<file path="src/rtl/multicycle_ctrl.sv">
// Multi-cycle RISC-V style control FSM: FETCH/DECODE/EXEC/MEM/WB (+HALT).
// The instruction class, alu_cc and alu_src are captured in DECODE and held
// until the instruction retires. Strobes decode only from registered state;
// the single exception is pc_write/ir_write, which also depend on the run input.
// Optional feature macro: CTRL_ILLEGAL_TRAP_EN makes an illegal opcode trap
// into HALT. When the macro is undefined, an illegal opcode retires as a NOP.
module multicycle_ctrl #(
  parameter int unsigned ALU_CC_W = 4,
  parameter int unsigned CNT_W    = 16
) (
  input  logic                clk,
  input  logic                reset,
  input  logic                run,
  input  logic [6:0]          opcode,
  input  logic [2:0]          funct3,
  input  logic [6:0]          funct7,
  output logic                pc_write,
  output logic                ir_write,
  output logic                reg_write,
  output logic                mem2reg,
  output logic                alu_src,
  output logic                mem_write,
  output logic                mem_read,
  output logic [ALU_CC_W-1:0] alu_cc,
  output logic [2:0]          state,
  output logic                illegal,
  output logic [CNT_W-1:0]    retired
);

  typedef enum logic [2:0] {
    StFetch  = 3'd0,
    StDecode = 3'd1,
    StExec   = 3'd2,
    StMem    = 3'd3,
    StWb     = 3'd4,
    StHalt   = 3'd5
  } state_e;

  typedef enum logic [1:0] {ClsR, ClsI, ClsLoad, ClsStore} cls_e;

  localparam logic [3:0] CcAdd = 4'b0010;
  localparam logic [3:0] CcSub = 4'b0110;
  localparam logic [3:0] CcAnd = 4'b0000;
  localparam logic [3:0] CcOr  = 4'b0001;
  localparam logic [3:0] CcXor = 4'b0011;
  localparam logic [3:0] CcSlt = 4'b0111;
  localparam logic [3:0] CcSll = 4'b1000;
  localparam logic [3:0] CcSrl = 4'b1001;
  localparam logic [3:0] CcSra = 4'b1010;

  state_e                state_q;
  cls_e                  cls_q;
  logic [ALU_CC_W-1:0]   alu_cc_q;
  logic                  alu_src_q;
  logic [CNT_W-1:0]      retired_q;

  cls_e                  dec_cls;
  logic                  dec_legal;
  logic [3:0]            dec_cc;

  // Classify the opcode and derive the ALU operation; consumed only in DECODE.
  always_comb begin
    dec_cls   = ClsR;
    dec_legal = 1'b1;
    dec_cc    = CcAdd;
    unique case (opcode)
      7'b0110011: dec_cls = ClsR;
      7'b0010011: dec_cls = ClsI;
      7'b0000011: dec_cls = ClsLoad;
      7'b0100011: dec_cls = ClsStore;
      default:    dec_legal = 1'b0;
    endcase
    if (dec_legal && (dec_cls == ClsR || dec_cls == ClsI)) begin
      case (funct3)
        // Only R-type distinguishes SUB; for I-ALU, funct3=000 is always ADDI.
        3'b000:  dec_cc = (dec_cls == ClsR && funct7 == 7'b0100000) ? CcSub : CcAdd;
        3'b111:  dec_cc = CcAnd;
        3'b110:  dec_cc = CcOr;
        3'b100:  dec_cc = CcXor;
        3'b010:  dec_cc = CcSlt;
        3'b001:  dec_cc = CcSll;
        3'b101: begin
          if (dec_cls == ClsR) dec_cc = (funct7 == 7'b0100000) ? CcSra : CcSrl;
          else                 dec_cc = funct7[5] ? CcSra : CcSrl;
        end
        default: dec_cc = CcAdd;
      endcase
    end
  end

`ifdef CTRL_ILLEGAL_TRAP_EN
  logic illegal_q;
`endif

  // Main FSM: state, captured instruction info and retired counter.
  always_ff @(posedge clk or posedge reset) begin
    if (reset) begin
      state_q   <= StFetch;
      cls_q     <= ClsR;
      alu_cc_q  <= ALU_CC_W'(CcAdd);
      alu_src_q <= 1'b0;
      retired_q <= '0;
`ifdef CTRL_ILLEGAL_TRAP_EN
      illegal_q <= 1'b0;
`endif
    end else begin
      case (state_q)
        StFetch: begin
          if (run) state_q <= StDecode;
        end
        StDecode: begin
          cls_q     <= dec_cls;
          alu_cc_q  <= ALU_CC_W'(dec_cc);
          alu_src_q <= (dec_cls != ClsR);
          if (dec_legal) begin
            state_q <= StExec;
          end else begin
`ifdef CTRL_ILLEGAL_TRAP_EN
            state_q   <= StHalt;
            illegal_q <= 1'b1;
`else
            // Illegal opcode retires as a NOP.
            state_q   <= StFetch;
            retired_q <= retired_q + CNT_W'(1);
`endif
          end
        end
        StExec: begin
          state_q <= (cls_q == ClsLoad || cls_q == ClsStore) ? StMem : StWb;
        end
        StMem: begin
          if (cls_q == ClsLoad) begin
            state_q <= StWb;
          end else begin
            state_q   <= StFetch;
            retired_q <= retired_q + CNT_W'(1);
          end
        end
        StWb: begin
          state_q   <= StFetch;
          retired_q <= retired_q + CNT_W'(1);
        end
        StHalt: begin
`ifdef CTRL_ILLEGAL_TRAP_EN
          state_q <= StHalt;
`else
          state_q <= StFetch;
`endif
        end
        default: state_q <= StFetch;
      endcase
    end
  end

  // Strobes decoded from registered state (plus run for the fetch strobes).
  assign pc_write  = (state_q == StFetch) && run;
  assign ir_write  = (state_q == StFetch) && run;
  assign mem_read  = (state_q == StMem) && (cls_q == ClsLoad);
  assign mem_write = (state_q == StMem) && (cls_q == ClsStore);
  assign reg_write = (state_q == StWb);
  assign mem2reg   = (state_q == StWb) && (cls_q == ClsLoad);
  assign alu_src   = alu_src_q;
  assign alu_cc    = alu_cc_q;
  assign state     = state_q;
  assign retired   = retired_q;
`ifdef CTRL_ILLEGAL_TRAP_EN
  assign illegal   = illegal_q;
`else
  assign illegal   = 1'b0;
`endif

endmodule

</file>
<file path="config.mk">
export PLATFORM = asap7
export DESIGN_NAME = multicycle_ctrl
export DESIGN_NICKNAME = d
export VERILOG_FILES = /design/src/rtl/multicycle_ctrl.sv
export SDC_FILE = /design/constraint.sdc
export NUM_CORES = 1
export LEC_CHECK = 0
export BUFFER_PORTS_ARGS = -buffer_cell BUFx2_ASAP7_75t_R
export CAP_MARGIN = 20
export CELL_PAD_IN_SITES_DETAIL_PLACEMENT = 1
export CELL_PAD_IN_SITES_GLOBAL_PLACEMENT = 1
export CORE_MARGIN = 1
export CORE_UTILIZATION = 44
export CORNER = WC
export DETAILED_ROUTE_END_ITERATION = 8
export GPL_TIMING_DRIVEN = 0
export PLACE_DENSITY = 0.92
export SYNTH_ARGS = -nofsm -noshare
export SYNTH_HDL_FRONTEND = slang
export SYNTH_SLANG_ARGS = --single-unit
</file>
<file path="constraint.sdc">
# times in ps, capacitances in fF
create_clock -name clk -period 1220 [get_ports clk]
set_input_delay 61 -clock clk [delete_from_list [all_inputs] [get_ports clk]]
set_output_delay 61 -clock clk [all_outputs]
set_load 3 [all_outputs]
</file>
==> results of run 1 <==
-- stage by stage --
stage	setup WS, ps	hold WS [ps]
5_1_grt	727	6.31
3_3_place_gp	747	94.1
4_1_cts	736	7.11
6_report	737	7.23
2_1_floorplan	761	71.3
3_5_place_dp	741	79.7
-- area by class of cell --
cell class / instances / area (µm²) / share of cell area [%]
multi-input cells: 86 / 9.49 / 33.2
tie cells: 27 / 1.18 / 4.14
inverters: 34 / 1.53 / 5.36
flip-flops and latches: 26 / 9.86 / 34.5
repair buffers: 51 / 3.88 / 13.6
clock inverters: 1 / 0.0729 / 0.255
clock buffers: 3 / 0.219 / 0.766
plain buffers: 10 / 0.860 / 3.01
well taps: 50 / 1.46 / 5.11
-- worst max-delay path by stage --
stage / endpoint / slack (ps) / start
2_1_floorplan: retired[12]$_DFFE_PP0P_ / 761 / retired[2]$_DFFE_PP0P_
3_3_place_gp: retired[12]$_DFFE_PP0P_ / 747 / retired[2]$_DFFE_PP0P_
3_5_place_dp: retired[12]$_DFFE_PP0P_ / 741 / retired[2]$_DFFE_PP0P_
4_1_cts: retired[12]$_DFFE_PP0P_ / 736 / retired[2]$_DFFE_PP0P_
5_1_grt: retired[12]$_DFFE_PP0P_ / 727 / retired[2]$_DFFE_PP0P_
6_report: retired[12]$_DFFE_PP0P_ / 737 / retired[2]$_DFFE_PP0P_
-- metal layers --
metal	up-vias	track usage [%]	wire, µm
M7	-	0	0
M6	0	0	0
M5	0	2.78	17
M4	22	3.23	47
M3	88	16.2	229
M2	874	13.3	144
M1	644	-	-
-- state kept, by name, summed over array words and instances (netlist names) --
name     cells
retired     16
alu_cc       4
state        3
cls_q        2
alu_src      1
-- worst reg2reg max path: stages (launching register included) --
cell and delay [ps]:
DFFASRHQNx1 132, OR4x1 77, OR4x1 63, AO221x1 53, BUFx6f 34, OR5x1 82
XNOR2x1 23
-- what timing repair did --
| item | CTS | global route |
|---|---|---|
| endpoints found under the hold margin | 7 | 0 |
| setup buffers | 0 | 0 |
| setup endpoints to repair | 0 | 0 |
| hold buffers | 1 | 0 |
-- report_power, final --
| part | internal [mW] | switching [mW] | total (mW) |
|---|---|---|---|
| Combinational | 0.0119 | 0.0122 | 0.0243 |
| Sequential | 0.0206 | 0.00369 | 0.0243 |
| Clock | 0.00231 | 0.00610 | 0.00841 |
-- cells in the mapped netlist --
library cell	instances
AO21x1	8
OR3x2	1
OR2x2	2
OR4x1	7
AO211x2	1
XNOR2x2	8
XNOR2x1	3
DFFASRHQNx1	26
AND2x2	4
OR5x1	3
OA21x2	3
TIEHIx1	1
BUFx4f	1
AND3x2	1
BUFx3	1
AO32x1	4
OR3x1	3
AOI21x1	3
AO22x1	1
NOR2x1	10
BUFx2	7
AO221x1	2
AND4x2	1
INVx2	2
INVx1	32
BUFx6f	1
TIELOx1	1
OAI21x1	2
AND5x1	2
AND4x1	2
AND3x1	9
OR2x4	1
XOR2x2	2
NAND2x1	3
-- cell usage in the layout (no fill, tap or decap), types with 2 or more instances in the layout --
master / n
NOR2x1: 10
INVx1: 31
XOR2x2: 2
OR3x1: 3
AND2x2: 4
XNOR2x2: 8
BUFx2: 60
INVx2: 3
DFFASRHQNx1: 26
NAND2x1: 3
OR5x1: 3
AND3x1: 9
AND4x1: 2
OA21x2: 3
AOI21x1: 3
OR4x1: 7
AND5x1: 2
TIEHIx1: 26
XNOR2x1: 3
AO21x1: 8
AO221x1: 2
AO32x1: 4
OR2x2: 2
OAI21x1: 2
-- cells by family (layout without fill, tap and decap cells) --
logic type             after synthesis  after routing
AO/OA/AOI/OAI                       24             24
XOR/XNOR                            13             13
buffers and inverters               44             99
flip-flops                          26             26
other                                2             27
AND/OR/NAND/NOR                     49             49
==> out/qor.csv, run 1 <==
metric;value;unit
outcome;completed;
GRT Total Usage;7.30;%
largest net degree at the start of global routing;20;
vias in the first global route;1735;
compound-gate portion of the synthesized area;12.4;%
Top Ports;51;
ant diodes;0;
Reg2Reg Depth;6;
crit path max fanout;8;
slew at the pin closest to its max-slew limit;88.6;ps
drt pass-1 iters;3;
root buffer cell;BUFx2;
chip height;9.04;µm
Cell Chain, Critical Path;OR4x1, OR4x1, AO221x1, BUFx6f, OR5x1, XNOR2x1;
detailed placer's ending HPWL;376;µm
top cells by area, synth;DFFASRHQNx1, INVx1, XNOR2x2, NOR2x1, AND3x1;
Clock Sinks;26;
Synth top area share;45.2;%
Critical Path RT;1277;ps
total gr overflow;0;
Core Box Area;47.0;µm²
Iter 0 DRT Violations;58;
Adder-Cell Fraction of Synth Area;0;%
cell family with most CP delay;simple AND/OR/NAND/NOR gates;
Worst slew margin;72.3;%
Worst Setup Start Kind;flip-flop;
Longest Clk Path Bufs;2;
CP bufs+invs;1;
Overall Power;0.0571;mW
Starting Density;46.4;%
FMAX;2070;MHz
Pleak;301;nW
kind of critical path;flip-flop to flip-flop;
Die X;9.04;µm
clock slew at reported path FFs;70;ps
Yosys warning total;1;
Reg-to-Reg End;retired[12]$_DFFE_PP0P_;
crit path DAT;539;ps
final period utilization;39.6;%
max-cap viol count;0;
Clock Latency Late Sink;76;ps
Cell variety after synth;34;
Post-DP Area;28.2;µm²
RSZ-0062 raised after global routing;no;
P&R area growth vs syn;30.9;%
Syn Inst Count;158;
first-pass GRT wire length;752;µm
Clock Skew;7.84;ps
sequential area share after synthesis;45.2;%
Hold Path Class;input port to asynchronous set/reset pin;
num rows;25;
Filler Cells Inserted;375;
CTS buffer count;3;
syn_area_per_cell;0.138;µm²
Fin. Hold Viols;0;
# DRC;0;
# resized after CTS;0;
Reg2Reg Setup Slack;737;ps
fraction of layout cells with a size suffix above 1;38.7;%
most frequent CP cell;OR4x1;
Max IR drop VDD;0.547;mV
min Tclk post-route;483;ps
Yosys top cell by area;DFFASRHQNx1;
TritonCTS clock tree;done;
filler-free cell count of the finished design;288;
PD cells;2000;nW/µm²
CP endpoint kind;flip-flop;
combinational family with the most area after synthesis;simple AND/OR/NAND/NOR gates;
nets@finish;259;
post-DR vias/cell;5.65;
WL/cell;1.52;µm
Port-buffer cells;49;
Slew Viols, Final;0;
via count;1628;
Post-Route WL;438;µm
post-synthesis xor/xnor area fraction;9.76;%
routability cong.;0.502;
critical path depth;6;
Final Util;60.7;%
Die Area;81.7;µm²
#FFs+latches synth;26;
area of the mapped netlist;21.8;µm²
TNS Setup;0;ps
final instance area;28.5;µm²
CTS HTree Levels;1;
Placed Cells;283;
Crit path largest cell delay;132;ps
critical path's slowest cell;DFFASRHQNx1;
Final ANT Viol Nets;0;
reg2reg start;retired[2]$_DFFE_PP0P_;
Final Setup Violations;0;
simple-gate share of the synthesized area;21.3;%
Note: power is estimated with default switching activity, not from simulation.
==> inputs of run 2 (changes only) <==
- ABC_AREA: unset -> 1
- CORE_UTILIZATION: 44 -> 38
- PLACE_DENSITY: 0.92 -> 0.83
- clock period: 1220 -> 410 ps (I/O delays scaled with it)
==> run 2 against run 1 <==
Effect of this change:
- utilization shrank 7.8 points
- synthesized area grew 18%
- via count grew 18%
- largest power group is now combinational cells
==> out/qor.csv, run 2 <==
metric;value;unit
Worst Setup Start Kind;flip-flop;
CTS HTree Levels;1;
Fin. Hold Viols;0;
syn_area_per_cell;0.133;µm²
vias in the first global route;1970;
root buffer cell;BUFx2;
Max IR drop VDD;1.41;mV
P&R area growth vs syn;35.9;%
post-synthesis xor/xnor area fraction;7.60;%
Iter 0 DRT Violations;46;
area of the multi-input gates;13.0;µm²
Worst slew margin;61.4;%
# DRC;0;
Yosys top cell by area;DFFASRHQNx1;
Reg area;9.86;µm²
detailed placer's ending HPWL;396;µm
Filler Cells Inserted;494;
top post-synthesis cells by count;INVx1, DFFASRHQNx1, NOR2x1, NAND2x1, OAI21x1;
Pleak;394;nW
RSZ-0062 raised after global routing;yes;
min Tclk post-route;401;ps
Starting Density;38.9;%
Die Area;105;µm²
Post-Route WL;509;µm
CTS buffer count;3;
via count;1926;
first-pass GRT wire length;842;µm
largest net degree at the start of global routing;18;
PD cells;5270;nW/µm²
clock slew at reported path FFs;69;ps
Clock Latency Late Sink;75;ps
Clock Skew;7.12;ps
commonest non-fill, non-tap cells in the layout;BUFx2, INVx1, DFFASRHQNx1, TIEHIx1, NOR2x1;
max-cap viol count;0;
final period utilization;97.9;%
CP endpoint kind;flip-flop;
Crit path largest cell delay;114;ps
Top Ports;51;
FMAX;2490;MHz
Port-buffer cells;49;
Yosys warning total;1;
Cell variety after synth;31;
nets@finish;322;
crit path DAT;449;ps
area of the mapped netlist;25.7;µm²
Clock Sinks;26;
Post-synth top flop;DFFASRHQNx1;
#FFs+latches synth;26;
compound-gate portion of the synthesized area;13.9;%
Synth top area share;38.3;%
slew at the pin closest to its max-slew limit;124;ps
GRT Total Usage;6.29;%
routability cong.;0.513;
simple-gate share of the synthesized area;29.1;%
total gr overflow;0;
combinational family with the most area after synthesis;simple AND/OR/NAND/NOR gates;
sequential area share after synthesis;38.3;%
commonest non-fill, non-tap cell in the layout;BUFx2;
Final Setup Violations;0;
Slew Viols, Final;0;
top cells by area, synth;DFFASRHQNx1, NOR2x1, INVx1, XOR2x2, OAI21x1;
Die X;10.2;µm
post-DR vias/cell;5.34;
pre-CTS setup slack;-9.98;ps
Overall Power;0.184;mW
Post-synth ARST share;100;%
Core Box Area;66.0;µm²
Syn Inst Count;194;
Adder-Cell Fraction of Synth Area;0;%
num rows;30;
crit path max fanout;10;
Longest Clk Path Bufs;2;
chip height;10.2;µm
drt pass-1 iters;2;
kind of critical path;flip-flop to flip-flop;
ant diodes;0;
critical path's slowest cell;DFFASRHQNx1;
WL/cell;1.41;µm
Critical Path RT;458;ps
Cell Chain, Critical Path;BUFx2, OR3x1, OAI21x1, NOR2x2, BUFx12f, NAND2x2, XOR2x1;
PnR worst setup slack;8.54;ps
most frequent cell after synthesis;INVx1;
TritonCTS clock tree;done;
Hold Path Class;input port to flip-flop;
outcome;completed;
Final ANT Viol Nets;0;
max reg flops;16;
fraction of layout cells with a size suffix above 1;39.5;%
-- run 2: worst paths after layout --
path,startpoint,cells after the start,to,slack [ps]
worst max-delay path,state[1]$_DFFE_PP0P_,7,retired[9]$_DFFE_PP0P_,9
worst min-delay path,opcode[4],4,cls_q[1]$_DFFE_PP0P_,2
worst max register to register,state[1]$_DFFE_PP0P_,7,retired[9]$_DFFE_PP0P_,9
worst min register to register,retired[15]$_DFFE_PP0P_,1,retired[15]$_DFFE_PP0P_,80
max in group asynchronous,reset,6,state[0]$_DFFE_PP0P_,324
min in group asynchronous,reset,5,alu_cc[1]$_DFFE_PP1P_,5
-- run 2: cell families (layout without fill, tap and decap cells) --
group | count (synthesis) | count (layout)
xor+xnor | 12 | 12
other cells | 2 | 27
flops | 26 | 26
compound gates | 33 | 33
simple gates | 73 | 73
buf+inv | 48 | 130
-- run 2: worst max-delay path: cells and delay by family (launching register included) --
kind	cells	cell delay, ps
xor gates and xnor gates	1	33
buffers and inverters	2	83
and+or+nand+nor	3	106
DFF	1	114
AOI/OAI and AO/OA	1	35
-- run 2: power by group --
part	switching [mW]	internal [mW]	leakage, nW	total (mW)
sequential	0.0108	0.0560	54.4	0.0668
combinational	0.0449	0.0419	334	0.0872
clock	0.0180	0.0124	6.13	0.0303
total	0.0736	0.110	394	0.184
-- run 2: layer usage --
metal	GRT usage (%)	wire (µm)	up-vias
M3	14.3	278	77
M1	-	-	781
M4	2.40	44	25
M5	2.04	19	0
M2	11.7	167	1043
M7	0	0	-
M6	0	0	0
-- run 2: area by class of cell --
cell class	instances	share of cell area, %
clock buffer	4	1.13
buffer	9	2.88
inverter	39	5.17
timing repair buffer	78	17.0
multi-input combinational	118	37.2
tap	60	5.01
tie	27	3.38
sequential	26	28.2
-- run 2: timing repair --
action,CTS,global route
setup endpoints to repair,11,13
resized for setup,1,2
cloned,0,0
setup buffers,5,8
pin swaps,1,1
hold buffers,15,0
endpoints found under the hold margin,16,0
-- run 2: stage by stage --
step	hold WS [ps]	setup TNS (ps)	cell area, µm²	util [%]	instances
final	2.42	0	34.9	52.9	361
after global routing	2.12	-23.2	34.9	52.9	361
after CTS	0.354	0	34.3	52.0	353
after detailed placement	42.0	-42.5	32.4	49.0	329
after global placement	62.6	-15.3	32.1	48.7	328
after floorplan	32.9	0	26.8	-	219
